<file path="src/rtl/maxpool_pkg.sv">
// Shared definitions for the streaming 1-D max-pool stage.
// Holds parameter defaults, the ceil_div helper used for the pooled length, counter-width
// helpers, and the sample / FIFO entry types.
package maxpool_pkg;

    localparam int unsigned DefWidth = 8;
    localparam int unsigned DefLeny  = 5;
    localparam int unsigned DefWin   = 2;

    function automatic int unsigned ceil_div(input int unsigned num, input int unsigned den);
        return (num + den - 1) / den;
    endfunction

    // Width of the in-vector sample counter; never narrower than one bit.
    function automatic int unsigned in_cnt_w(input int unsigned leny);
        return (leny > 1) ? $clog2(leny) : 1;
    endfunction

    // Width of the in-window counter.
    function automatic int unsigned win_cnt_w(input int unsigned win);
        return $clog2(win) + 1;
    endfunction

    localparam int unsigned DefNout    = ceil_div(DefLeny, DefWin);
    localparam int unsigned InCntWidth = in_cnt_w(DefLeny);
    localparam int unsigned WinCntWidth = win_cnt_w(DefWin);

    typedef logic signed [DefWidth-1:0] sample_t;

    typedef struct packed {
        sample_t data;
        logic    last;
    } pool_entry_t;

endpackage

</file>
<file path="src/rtl/pool_out_fifo.sv">
// Two-entry FIFO of pooled results with a registered head.
// Ports:
//   clk_i        clock
//   srst_ni      synchronous active-low reset (empties the FIFO, head reads 0)
//   push_i       write push_data_i (ignored when full)
//   push_data_i  entry to write
//   pop_i        drop the head entry (ignored when empty)
//   head_o       oldest entry; all zero when empty
//   full_o       two entries held
//   empty_o      no entries held
//   count_o      number of entries held (0..2)
module pool_out_fifo
    import maxpool_pkg::*;
#(
    parameter type entry_t = pool_entry_t
) (
    input  logic       clk_i,
    input  logic       srst_ni,
    input  logic       push_i,
    input  entry_t     push_data_i,
    input  logic       pop_i,
    output entry_t     head_o,
    output logic       full_o,
    output logic       empty_o,
    output logic [1:0] count_o
);

    entry_t     head_q, head_d;
    entry_t     tail_q, tail_d;
    logic [1:0] count_q, count_d;
    logic       do_push, do_pop;

    assign full_o  = (count_q == 2'd2);
    assign empty_o = (count_q == 2'd0);
    assign count_o = count_q;
    assign head_o  = head_q;

    assign do_push = push_i && !full_o;
    assign do_pop  = pop_i && !empty_o;

    always_comb begin
        head_d  = head_q;
        tail_d  = tail_q;
        count_d = count_q;
        unique case ({do_push, do_pop})
            2'b10: begin
                if (count_q == 2'd0) begin
                    head_d = push_data_i;
                end else begin
                    tail_d = push_data_i;
                end
                count_d = count_q + 2'd1;
            end
            2'b01: begin
                // Head is cleared to zero once the last entry leaves.
                head_d  = (count_q == 2'd2) ? tail_q : '0;
                tail_d  = '0;
                count_d = count_q - 2'd1;
            end
            2'b11: begin
                if (count_q == 2'd2) begin
                    head_d = tail_q;
                    tail_d = push_data_i;
                end else begin
                    head_d = push_data_i;
                end
            end
            default: ;
        endcase
    end

    always_ff @(posedge clk_i) begin
        if (!srst_ni) begin
            head_q  <= '0;
            tail_q  <= '0;
            count_q <= 2'd0;
        end else begin
            head_q  <= head_d;
            tail_q  <= tail_d;
            count_q <= count_d;
        end
    end

endmodule

</file>
<file path="src/rtl/maxpool_stream.sv">
// Streaming 1-D max-pool: reduces each non-overlapping WIN-sample window of a LENY-sample
// signed vector to its maximum; a trailing partial window is closed at the end of the vector.
// Ports:
//   clk           rising-edge clock
//   reset         synchronous active-low reset
//   s_data_in_y   input sample (signed), s_valid_y / s_ready_y handshake
//   m_data_out_z  pooled sample (signed), m_valid_z / m_ready_z handshake
//   m_last_z      pooled sample is the last of its vector
module maxpool_stream
    import maxpool_pkg::*;
#(
    parameter int unsigned WIDTH = DefWidth,
    parameter int unsigned LENY  = DefLeny,
    parameter int unsigned WIN   = DefWin
) (
    input  logic                    clk,
    input  logic                    reset,
    input  logic signed [WIDTH-1:0] s_data_in_y,
    input  logic                    s_valid_y,
    output logic                    s_ready_y,
    output logic signed [WIDTH-1:0] m_data_out_z,
    output logic                    m_valid_z,
    input  logic                    m_ready_z,
    output logic                    m_last_z
);

    typedef logic signed [WIDTH-1:0] smp_t;
    typedef struct packed {
        smp_t data;
        logic last;
    } entry_t;

    localparam int unsigned InW  = in_cnt_w(LENY);
    localparam int unsigned WinW = win_cnt_w(WIN);
    localparam logic [InW-1:0]  InLast  = InW'(LENY - 1);
    localparam logic [WinW-1:0] WinLast = WinW'(WIN - 1);

    logic [InW-1:0]  in_cnt_q, in_cnt_d;
    logic [WinW-1:0] win_cnt_q, win_cnt_d;
    smp_t            run_max_q, run_max_d;
    smp_t            cand;
    logic            vec_last, closing, accept;
    logic            fifo_push, fifo_pop, fifo_full, fifo_empty;
    logic [1:0]      fifo_count;
    entry_t          push_entry, head;

    assign vec_last = (in_cnt_q == InLast);
    // Whether the next accepted sample closes a window depends only on the counters.
    assign closing  = vec_last || (win_cnt_q == WinLast);

    // No path from m_ready_z: a closing sample waits a cycle if the FIFO is full.
    assign s_ready_y = reset && (!fifo_full || !closing);
    assign accept    = s_valid_y && s_ready_y;

    assign cand = ((win_cnt_q == '0) || (s_data_in_y > run_max_q)) ? s_data_in_y : run_max_q;

    assign fifo_push  = accept && closing;
    assign push_entry = '{data: cand, last: vec_last};
    assign fifo_pop   = m_valid_z && m_ready_z;

    always_comb begin
        in_cnt_d  = in_cnt_q;
        win_cnt_d = win_cnt_q;
        run_max_d = run_max_q;
        if (accept) begin
            run_max_d = cand;
            if (closing) begin
                win_cnt_d = '0;
                in_cnt_d  = vec_last ? '0 : in_cnt_q + 1'b1;
            end else begin
                win_cnt_d = win_cnt_q + 1'b1;
                in_cnt_d  = in_cnt_q + 1'b1;
            end
        end
    end

    always_ff @(posedge clk) begin
        if (!reset) begin
            in_cnt_q  <= '0;
            win_cnt_q <= '0;
            run_max_q <= '0;
        end else begin
            in_cnt_q  <= in_cnt_d;
            win_cnt_q <= win_cnt_d;
            run_max_q <= run_max_d;
        end
    end

    pool_out_fifo #(
        .entry_t (entry_t)
    ) u_fifo (
        .clk_i       (clk),
        .srst_ni     (reset),
        .push_i      (fifo_push),
        .push_data_i (push_entry),
        .pop_i       (fifo_pop),
        .head_o      (head),
        .full_o      (fifo_full),
        .empty_o     (fifo_empty),
        .count_o     (fifo_count)
    );

    assign m_valid_z    = !fifo_empty;
    assign m_data_out_z = head.data;
    assign m_last_z     = head.last;

    push_never_lost: assert property (@(posedge clk) disable iff (!reset)
        !(fifo_push && fifo_count == 2'd2));

endmodule

</file>
<file path="config.mk">
export PLATFORM = asap7
export DESIGN_NAME = maxpool_stream
export DESIGN_NICKNAME = d
export VERILOG_FILES = /design/src/rtl/maxpool_pkg.sv /design/src/rtl/pool_out_fifo.sv /design/src/rtl/maxpool_stream.sv
export SDC_FILE = /design/constraint.sdc
export NUM_CORES = 1
export LEC_CHECK = 0
export BUFFER_PORTS_ARGS = -buffer_cell BUFx2_ASAP7_75t_R
export CORE_MARGIN = 1
export CORE_UTILIZATION = 45
export CORNER = TC
export CTS_BUF_LIST = BUFx8_ASAP7_75t_R
export CTS_CLUSTER_DIAMETER = 30
export CTS_CLUSTER_SIZE = 30
export DETAILED_ROUTE_END_ITERATION = 7
export PLACE_DENSITY = 0.66
export SLEW_MARGIN = 30
export SYNTH_ARGS = -nofsm -noshare
export SYNTH_HDL_FRONTEND = slang
export SYNTH_SLANG_ARGS = --single-unit
</file>
<file path="constraint.sdc">
# times in ps, capacitances in fF
create_clock -name clk -period 360 [get_ports clk]
set_input_delay 72 -clock clk [delete_from_list [all_inputs] [get_ports clk]]
set_output_delay 72 -clock clk [all_outputs]
set_load 0.5 [all_outputs]
</file>
==> summary.md, run 1 <==
| Metric | Value |
|---|---|
| Run status | `finished, final reports clean` |
| Skew-Pair Late Insertion Delay | `47 ps` |
| CP max FO | `16` |
| Core area | `58.8 um2` |
| Post-DP HPWL | `311 um` |
| Final GP Congestion | `0.546` |
| Finished Cell Area | `31.5 um2` |
| Max-slew violations | `0` |
| Register area share after synthesis | `0.349` |
| Clock buffer depth | `2` |
| Gr ovfl total | `0` |
| Yosys reg bits | `33` |
| Final Net Count | `255` |
| Final hold vios | `0` |
| # hold bufs at CTS | `0` |
| Number of distinct library cells after synthesis | `28` |
| Final period util | `0.911` |
| Worst Clk Skew | `2.02 ps` |
| Core Util, Final | `0.536` |
| Final WS setup | `32.1 ps` |
| Avg Inst Size Synth | `0.126 um2` |
| Internal reg-to-reg setup slack | `32 ps` |
| PortBufs | `22` |
| Setup TNS Final | `0 ps` |
| Crit-path slowest cell | `DFFHQNx1` |
| Post-CTS setup buffers | `0` |
| First-pass GRT wire length | `710 um` |
| # diodes | `0` |
| Largest net degree at the start of global routing | `21` |
| Starting Density | `0.469` |
| Final Setup Violations | `0` |
| Htree depth | `2` |
| Antenna viol nets, final | `0` |
| Post-CTS sizing | `0` |
| CP Cell Sequence | `XNOR2x2 > OR5x1 > OA21x2 > AO32x1 > BUFx6f > AND2x2 > OA21x2 > OA211x2` |
| Pwr dens | `8900 nW/um2` |
| Initial DRT Pass Iterations | `4` |
| Post-synthesis cell area | `27.6 um2` |
| CP arrival | `369 ps` |
| Place WS | `10.9 ps` |
| Leakage Power | `28.5 nW` |
| Drt drc | `0` |
| Hold path cells | `2` |
| CTS Sinks | `33` |
| Synth Instances | `218` |
| # rows | `28` |
| Depth of the most critical reg-to-reg path | `8` |
| Reg-to-Reg End | `u_fifo.tail_q[5]` |
| Worst hold path endpoint | `run_max_q[5]` |
| Hold WC Path Type | `in -> reg` |
| Layout cell share with drive strength beyond 1 | `0.422` |
| Critical path type | `reg -> reg` |
| Crit path top cell by count | `OA21x2` |
| Reg clk slew, reported paths | `14 ps` |
| Final wirelength | `419 um` |
| Ports | `23` |
| Fmax | `3050 MHz` |
| Warnings from Yosys | `1` |
| Placed instance area | `30.4 um2` |
| RR Startpoint | `run_max_q[0]` |
| First DRT Iteration DRCs | `17` |
| Post-layout min period | `328 ps` |
| CP peak stage delay | `68 ps` |
| Slew @ Worst Pin | `116 ps` |
| Die width | `9.83 um` |
| Slew headroom | `0.638` |
| WL/cell | `1.40 um` |
| Max Cap Viol | `0` |
| Number of global-route vias before repair | `1671` |
| WP data required | `401 ps` |
| CP endpoint kind | `register` |
| Area Growth Syn to Fin | `14.4%` |
| Die Area | `96.5 um2` |
| CP startpoint kind | `register` |
| Placed insts | `292` |
| Syn_nets | `230` |
| GRT Total Usage | `0.0547` |
| Routed vias | `1890` |
| RSZ-0062 raised after global routing | `no` |
| Routed vias/inst | `6.30` |
| Root buf cell | `BUFx8` |
| TritonCTS clock tree | `done` |
| Worst VDD drop | `0.00236 V` |
| CTS Buf Count | `5` |
| Post-route insts no fill | `300` |
| Hold Startpoint | `s_data_in_y[5]` |
| Die height | `9.83 um` |
metrics by stage:
stage | power [mW] | hold slack [ps]
after floorplan | 0.177 | 60.5
after global placement | 0.187 | 65.0
after detailed placement | 0.187 | 64.5
after CTS | 0.282 | 54.0
after global routing | 0.289 | 53.9
final | 0.281 | 55.3
Yosys cell counts, drive strengths merged:
cell	count	area, um2
AND2	16	1.40
AND3	9	0.787
AND4	1	0.102
AO21	7	0.612
AO22	3	0.394
AO32	10	1.17
AOI21	2	0.233
AOI211	1	0.175
AOI221	1	0.204
BUF	11	1.11
DFFHQN	33	9.62
INV	24	1.05
NAND2	18	1.57
NAND3	1	0.160
NOR2	12	1.05
OA21	28	2.86
OA211	9	1.05
OAI21	12	1.40
OR2	4	0.350
OR3	3	0.262
OR4	1	0.102
OR5	1	0.117
XNOR2	10	1.62
XOR2	1	0.160
per-layer routing:
metal  global-route usage  vias to the layer above  wire length [um]
M6                      0                        0                 0
M1                      -                      794                 -
M4                 0.0154                       19                25
M3                 0.0939                       84               180
M5                 0.0278                        0                19
M7                      0                        -                 0
M2                  0.133                      993               193
sequential cells by signal (all words and copies together), names as in the netlist:
register and flops:
in_cnt_q 3, run_max_q 8, u_fifo.count_o 2, u_fifo.head_o 9, u_fifo.tail_q 9, win_cnt_q 2
cell families after synthesis:
group           share of synthesized area
xor+xnor                           0.0646
flops                               0.349
buf+inv                            0.0783
compound gates                      0.294
simple gates                        0.214
power by group:
| group | internal (mW) | total [mW] | switching, mW |
|---|---|---|---|
| logic | 0.0306 | 0.0557 | 0.0251 |
| registers | 0.121 | 0.128 | 0.00708 |
| clock network | 0.0580 | 0.0971 | 0.0390 |
cells in the final DEF (no fill, tap or decap):
| cell type | count |
|---|---|
| DFFHQNx1 | 33 |
| OA21x2 | 28 |
| INVx1 | 25 |
| BUFx2 | 22 |
| NAND2x1 | 18 |
| AND2x2 | 16 |
| OAI21x1 | 12 |
| NOR2x1 | 12 |
| AO32x1 | 10 |
| AND3x1 | 9 |
| XNOR2x2 | 9 |
| OA211x2 | 9 |
| AO21x1 | 7 |
| BUFx8 | 6 |
| BUFx3 | 6 |
| OR2x2 | 4 |
| OR3x1 | 3 |
| AO22x1 | 3 |
| AOI21x1 | 2 |
| OR4x1 | 1 |
| XNOR2x1 | 1 |
| OR5x1 | 1 |
| AOI211x1 | 1 |
| AOI221x1 | 1 |
| NAND3x1 | 1 |
| AND4x1 | 1 |
| XOR2x2 | 1 |
| INVx3 | 1 |
| BUFx6f | 1 |
worst max-delay path: cells and delay by family (launching register included):
| family | cells | cell delay, ps |
|---|---|---|
| flip-flops | 1 | 68 |
| AO/OA/AOI/OAI | 4 | 116 |
| AND/OR/NAND/NOR | 2 | 64 |
| buffers and inverters | 1 | 30 |
| XOR/XNOR | 1 | 42 |
cell type report:
type,instances,area [um2]
fill,333,27.3
multi-input combinational,150,15.8
sequential,33,9.62
timing repair buffer,29,2.27
tap,56,1.63
clock buffer,6,1.05
inverter,24,1.05
clock inverter,2,0.117
worst max-delay path by stage:
stage	startpoint	to	slack (ps)
final	run_max_q[0]	u_fifo.tail_q[5]	32
after global routing	run_max_q[4]	u_fifo.tail_q[4]	24
after CTS	run_max_q[4]	u_fifo.tail_q[3]	32
after detailed placement	s_data_in_y[6]	u_fifo.tail_q[4]	11
after global placement	s_data_in_y[6]	u_fifo.tail_q[6]	13
after floorplan	run_max_q[7]	u_fifo.tail_q[8]	38
No activity file was read; power rests on OpenSTA's default activity.
==> run 2: changes to the inputs <==
Settings changed: CORE_ASPECT_RATIO set to 0.75.
==> summary.md, run 2 (same netlist as run 1, synthesis figures left out) <==
| Metric | Value |
|---|---|
| Placed instance area | `30.6 um2 (+0.67%)` |
| Final hold vios | `0 (unchanged)` |
| Die Area | `96.8 um2 (+0.32%)` |
| Htree depth | `2 (unchanged)` |
| Hold WC Path Type | `in -> reg` |
| Routed vias | `1856 (-1.8%)` |
| WHS | `54.7 ps (-0.586 ps)` |
| Worst VDD drop | `0.00242 V (+2.5%)` |
| Die height | `8.78 um (-11%)` |
| Final Net Count | `260 (+2.0%)` |
| CP top delay family | `compound AO/OA/AOI/OAI gates` |
| Sw frac | `0.253 (-0.000472)` |
| Final Setup Violations | `0 (unchanged)` |
| Starting Density | `0.474 (+0.00565)` |
| Post-layout min period | `331 ps (+3.35 ps)` |
| Internal power | `0.211 mW (+0.65%)` |
| Clk pwr share | `0.343 (-0.003)` |
| Finished Cell Area | `31.7 um2 (+0.65%)` |
| Drt drc | `0 (unchanged)` |
| Gr ovfl total | `0 (unchanged)` |
| Post-DP HPWL | `327 um (+5.2%)` |
| Run status | `finished, final reports clean` |
| Final GP Congestion | `0.528 (-3.2%)` |
| Bufs and invs on worst path | `1 (unchanged)` |
| CTS Sinks | `33 (unchanged)` |
| Slew @ Worst Pin | `142 ps (+26.4 ps)` |
| Commonest cells after routing, fill and taps aside | `DFFHQNx1, OA21x2, INVx1` |
| CTS Buf Count | `5 (unchanged)` |
| WL/cell | `1.45 um (+3.9%)` |
| RSZ-0062 raised after global routing | `no` |
| Initial DRT Pass Iterations | `4 (unchanged)` |
| Final wirelength | `431 um (+2.9%)` |
| WP data required | `402 ps (about the same)` |
| Total power | `0.282 mW (+0.59%)` |
| Setup TNS Final | `0 ps (unchanged)` |
| Crit-path slowest cell | `DFFHQNx1` |
| Post-CTS setup buffers | `0 (unchanged)` |
| Pwr dens | `8900 nW/um2 (about the same)` |
| Max Used Layer | `M5` |
| Worst Clk Skew | `2.01 ps (-0.00340 ps)` |
| M3 wire length | `164 um (-8.9%)` |
| First-pass GRT wire length | `723 um (+1.8%)` |
| Fmax | `3020 MHz (-1.0%)` |
| CP arrival | `373 ps (+4 ps)` |
| Core area | `58.1 um2 (-1.2%)` |
| # rows | `24 (-14%)` |
| Root buf cell | `BUFx8` |
| Antenna viol nets, final | `0 (unchanged)` |
| Post-CTS sizing | `0 (unchanged)` |
| Clock buffer depth | `2 (unchanged)` |
| CP max FO | `24 (+8)` |
| Die width | `11.0 um (+12%)` |
| Reg clk slew, reported paths | `14 ps (about the same)` |
| CP Cell Sequence | `AO22x1 > OR5x1 > OA21x2 > AO32x1 > BUFx6f > AND2x2 > OA21x2 > OA211x2` |
| Most common cell after layout, fill and taps aside | `DFFHQNx1` |
| CP endpoint kind | `register` |
| GRT Total Usage | `0.0571 (+0.00239)` |
| PortBufs | `22 (unchanged)` |
| Seq pwr share | `0.449 (-0.006)` |
| Routed vias/inst | `6.25 (-0.81%)` |
| # hold bufs at CTS | `0 (unchanged)` |
| Skew-Pair Late Insertion Delay | `47 ps (about the same)` |
| Critical path type | `reg -> reg` |
| # diodes | `0 (unchanged)` |
| Layout cell share with drive strength beyond 1 | `0.434 (+0.0116)` |
| Max Cap Viol | `0 (unchanged)` |
| CP peak stage delay | `70 ps (+2 ps)` |
| M2 Wirelength | `210 um (+8.8%)` |
| CP startpoint kind | `register` |
| Max-slew violations | `0 (unchanged)` |
| Net switching power | `0.0715 mW (+0.40%)` |
| Combinational Power Share | `0.208 (+0.009)` |
| Slew headroom | `0.555 (-0.0825)` |
| Leakage Power | `29.2 nW (+2.3%)` |
| Number of global-route vias before repair | `1626 (-2.7%)` |
| Ports | `23 (unchanged)` |
| TritonCTS clock tree | `done` |
| Largest net degree at the start of global routing | `25 (+19%)` |
| Area Growth Syn to Fin | `15.1%` |
| Final period util | `0.920 (+0.00930)` |
| Wire length on M4 | `44 um (+76%)` |
| First DRT Iteration DRCs | `41 (+24)` |
| Crit path top cell by count | `OA21x2` |
## run 2: cell types whose count changed in the layout (fill, tap and decap cells not counted), sizes merged
| cell | change |
|---|---|
| BUF | +5 |
## run 2: routing by layer
| metal | up-vias | GRT usage |
|---|---|---|
| M5 | 0 | 0.0184 |
| M7 | - | 0 |
| M1 | 804 | - |
| M2 | 946 | 0.156 |
| M4 | 16 | 0.0245 |
| M6 | 0 | 0 |
| M3 | 90 | 0.0833 |
## run 2: area by class of cell
| type | count | area, um2 |
|---|---|---|
| clock buffer | 6 | 1.05 |
| timing repair buffer | 34 | 2.71 |
| sequential | 33 | 9.62 |
| inverter | 24 | 1.05 |
| fill | 343 | 26.4 |
| tap | 48 | 1.40 |
| multi-input combinational | 150 | 15.8 |
| clock inverter | 2 | 0.117 |
## run 2: final timing paths
path / startpoint / depth (start not counted) / end / slack, ps
worst min-delay path: s_data_in_y[3] / 2 / run_max_q[3] / 55
worst max-delay path: run_max_q[1] / 8 / u_fifo.tail_q[4] / 29
worst max register to register: run_max_q[1] / 8 / u_fifo.tail_q[4] / 29
worst min register to register: u_fifo.tail_q[0] / 2 / u_fifo.tail_q[0] / 66
## run 2: power groups by stage
stage / registers, mW / logic (mW) / clock network [mW]
after floorplan: 0.130 / 0.0463 / 0
after CTS: 0.127 / 0.0592 / 0.0974
after detailed placement: 0.130 / 0.0590 / 0
final: 0.127 / 0.0588 / 0.0968
after global routing: 0.127 / 0.0619 / 0.101
after global placement: 0.130 / 0.0590 / 0
## run 2: metrics by stage
step,instances,setup WS (ps),utilization
6_report,297,28.7,0.546
5_1_grt,297,23.3,0.546
4_1_cts,297,31.1,0.546
3_5_place_dp,289,11.0,0.526
3_3_place_gp,289,11.6,0.526
2_1_floorplan,218,37.6,-
==> run 3: changes to the inputs <==
Settings changed: CORE_UTILIZATION 45 to 55, PLACE_DENSITY 0.66 to 0.77.
==> summary.md, run 3 (same netlist as run 1, synthesis figures left out) <==
| Metric | Value |
|---|---|
| Skew-Pair Late Insertion Delay | `47 ps (about the same)` |
| Routed vias | `1878 (+1.2%)` |
| Placed insts | `283 (-2.1%)` |
| RR Startpoint | `run_max_q[7]` |
| Die width | `10.2 um (-7.8%)` |
| Post-CTS setup buffers | `0 (unchanged)` |
| Critical path type | `reg -> reg` |
| Placed instance area | `30.3 um2 (-0.95%)` |
| First-pass GRT wire length | `746 um (+3.2%)` |
| Final period util | `0.925 (+0.00520)` |
| Multi-input gate area | `15.8 um2 (unchanged)` |
| Final Setup Violations | `0 (unchanged)` |
| GRT Total Usage | `0.0696 (+0.0126)` |
| Routed vias/inst | `6.45 (+3.3%)` |
| RSZ-0062 raised after global routing | `no` |
| Hold Startpoint | `s_data_in_y[3]` |
| Hold WC Path Type | `in -> reg` |
| Die Area | `82.7 um2 (-15%)` |
| Gr ovfl total | `0 (unchanged)` |
| Die height | `8.13 um (-7.4%)` |
| Max-slew violations | `0 (unchanged)` |
| Area Growth Syn to Fin | `13.8%` |
| Fmax | `3000 MHz (-0.56%)` |
| CP arrival | `375 ps (+2 ps)` |
| Drt drc | `0 (unchanged)` |
| Reg clk slew, reported paths | `15 ps (about the same)` |
| # hold bufs at CTS | `0 (unchanged)` |
| Htree depth | `2 (unchanged)` |
| Most common cell after layout, fill and taps aside | `DFFHQNx1` |
| Internal reg-to-reg setup slack | `27 ps (-2 ps)` |
| Worst setup startpoint | `run_max_q[7]` |
| Pwr dens | `8770 nW/um2 (-1.4%)` |
| CP max FO | `16 (-33%)` |
| Initial DRT Pass Iterations | `4 (unchanged)` |
| Run status | `finished, final reports clean` |
| Post-DP HPWL | `314 um (-4.0%)` |
| Core area | `48.1 um2 (-17%)` |
| CP startpoint kind | `register` |
| Number of global-route vias before repair | `1730 (+6.4%)` |
| Filler cells | `247 (-28%)` |
| Final GP Congestion | `0.531 (+0.57%)` |
| M3 wire length | `171 um (+4.3%)` |
| M2 Wirelength | `182 um (-13%)` |
| Post-layout min period | `333 ps (+1.87 ps)` |
| Slew @ Worst Pin | `126 ps (-15.8 ps)` |
| Leakage Power | `28.8 nW (-1.2%)` |
| CTS Sinks | `33 (unchanged)` |
| Max Cap Viol | `0 (unchanged)` |
| Clock buffer depth | `2 (unchanged)` |
| Commonest cells after routing, fill and taps aside | `DFFHQNx1, OA21x2, INVx1` |
| Slew headroom | `0.605 (+0.0493)` |
| Largest net degree at the start of global routing | `25 (unchanged)` |
| First DRT Iteration DRCs | `37 (-9.8%)` |
| Sequential cell area | `9.62 um2 (unchanged)` |
| WHS | `54.4 ps (-0.223 ps)` |
| WP data required | `402 ps (about the same)` |
| PortBufs | `22 (unchanged)` |
| Wire length on M4 | `58 um (+32%)` |
| Final hold vios | `0 (unchanged)` |
| CTS Buf Count | `5 (unchanged)` |
| # diodes | `0 (unchanged)` |
| WL/cell | `1.47 um (+1.1%)` |
| Starting Density | `0.573 (+0.0983)` |
| Worst Clk Skew | `2.08 ps (+0.0700 ps)` |
| Final Net Count | `258 (-0.77%)` |
| Antenna viol nets, final | `0 (unchanged)` |
| CP endpoint kind | `register` |
| Post-CTS sizing | `0 (unchanged)` |
| Worst VDD drop | `0.00312 V (+29%)` |
| # rows | `22 (-8.3%)` |
| Ports | `23 (unchanged)` |
| Finished Cell Area | `31.3 um2 (-1.2%)` |
| TritonCTS clock tree | `done` |
| Setup TNS Final | `0 ps (unchanged)` |
| Final wirelength | `427 um (-0.93%)` |
| Post-route insts no fill | `291 (-2.0%)` |
| Root buf cell | `BUFx8` |
| Layout cell share with drive strength beyond 1 | `0.433 (-0.000537)` |
[run 3: final timing paths]
kind,endpoint,depth (start not counted)
max,u_fifo.tail_q[4],8
min,run_max_q[3],2
max reg2reg,u_fifo.tail_q[4],8
min reg2reg,u_fifo.tail_q[0],2
[run 3: critical path: stages, from the launching register on]
cell,delay (ps)
DFFHQNx1,70
XNOR2x1,37
OR5x1,48
OA21x2,25
AO32x1,37
BUFx6f,30
AND2x2,23
OA21x2,24
OA211x2,31
[run 3: area by class of cell]
type                    instances  share of cell area
clock inverters                 3             0.00651
well taps                      44              0.0409
multi-input cells             150               0.503
flip-flops and latches         33               0.307
inverters                      24              0.0335
repair buffers                 32              0.0809
clock buffers                   5              0.0279
[run 3: power breakdown]
part           switching, mW  internal, mW
clock                 0.0405        0.0499
sequential           0.00649         0.121
combinational         0.0261        0.0313
total                 0.0731         0.202
[run 3: layer usage]
metal / global-route usage / up-vias / share of wire
M7: 0 / - / 0
M2: 0.179 / 948 / 0.43
M4: 0.0338 / 14 / 0.14
M6: 0 / 0 / 0
M1: - / 801 / -
M3: 0.109 / 115 / 0.40
M5: 0.0247 / 0 / 0.033
[run 3: metrics by stage]
step	total power, mW	utilization	setup WS (ps)
floorplan	0.177	-	37.6
global placement	0.188	0.629	13.1
detailed placement	0.188	0.629	12.9
CTS	0.277	0.652	27.8
global route	0.284	0.652	22.1
finish	0.275	0.652	26.8
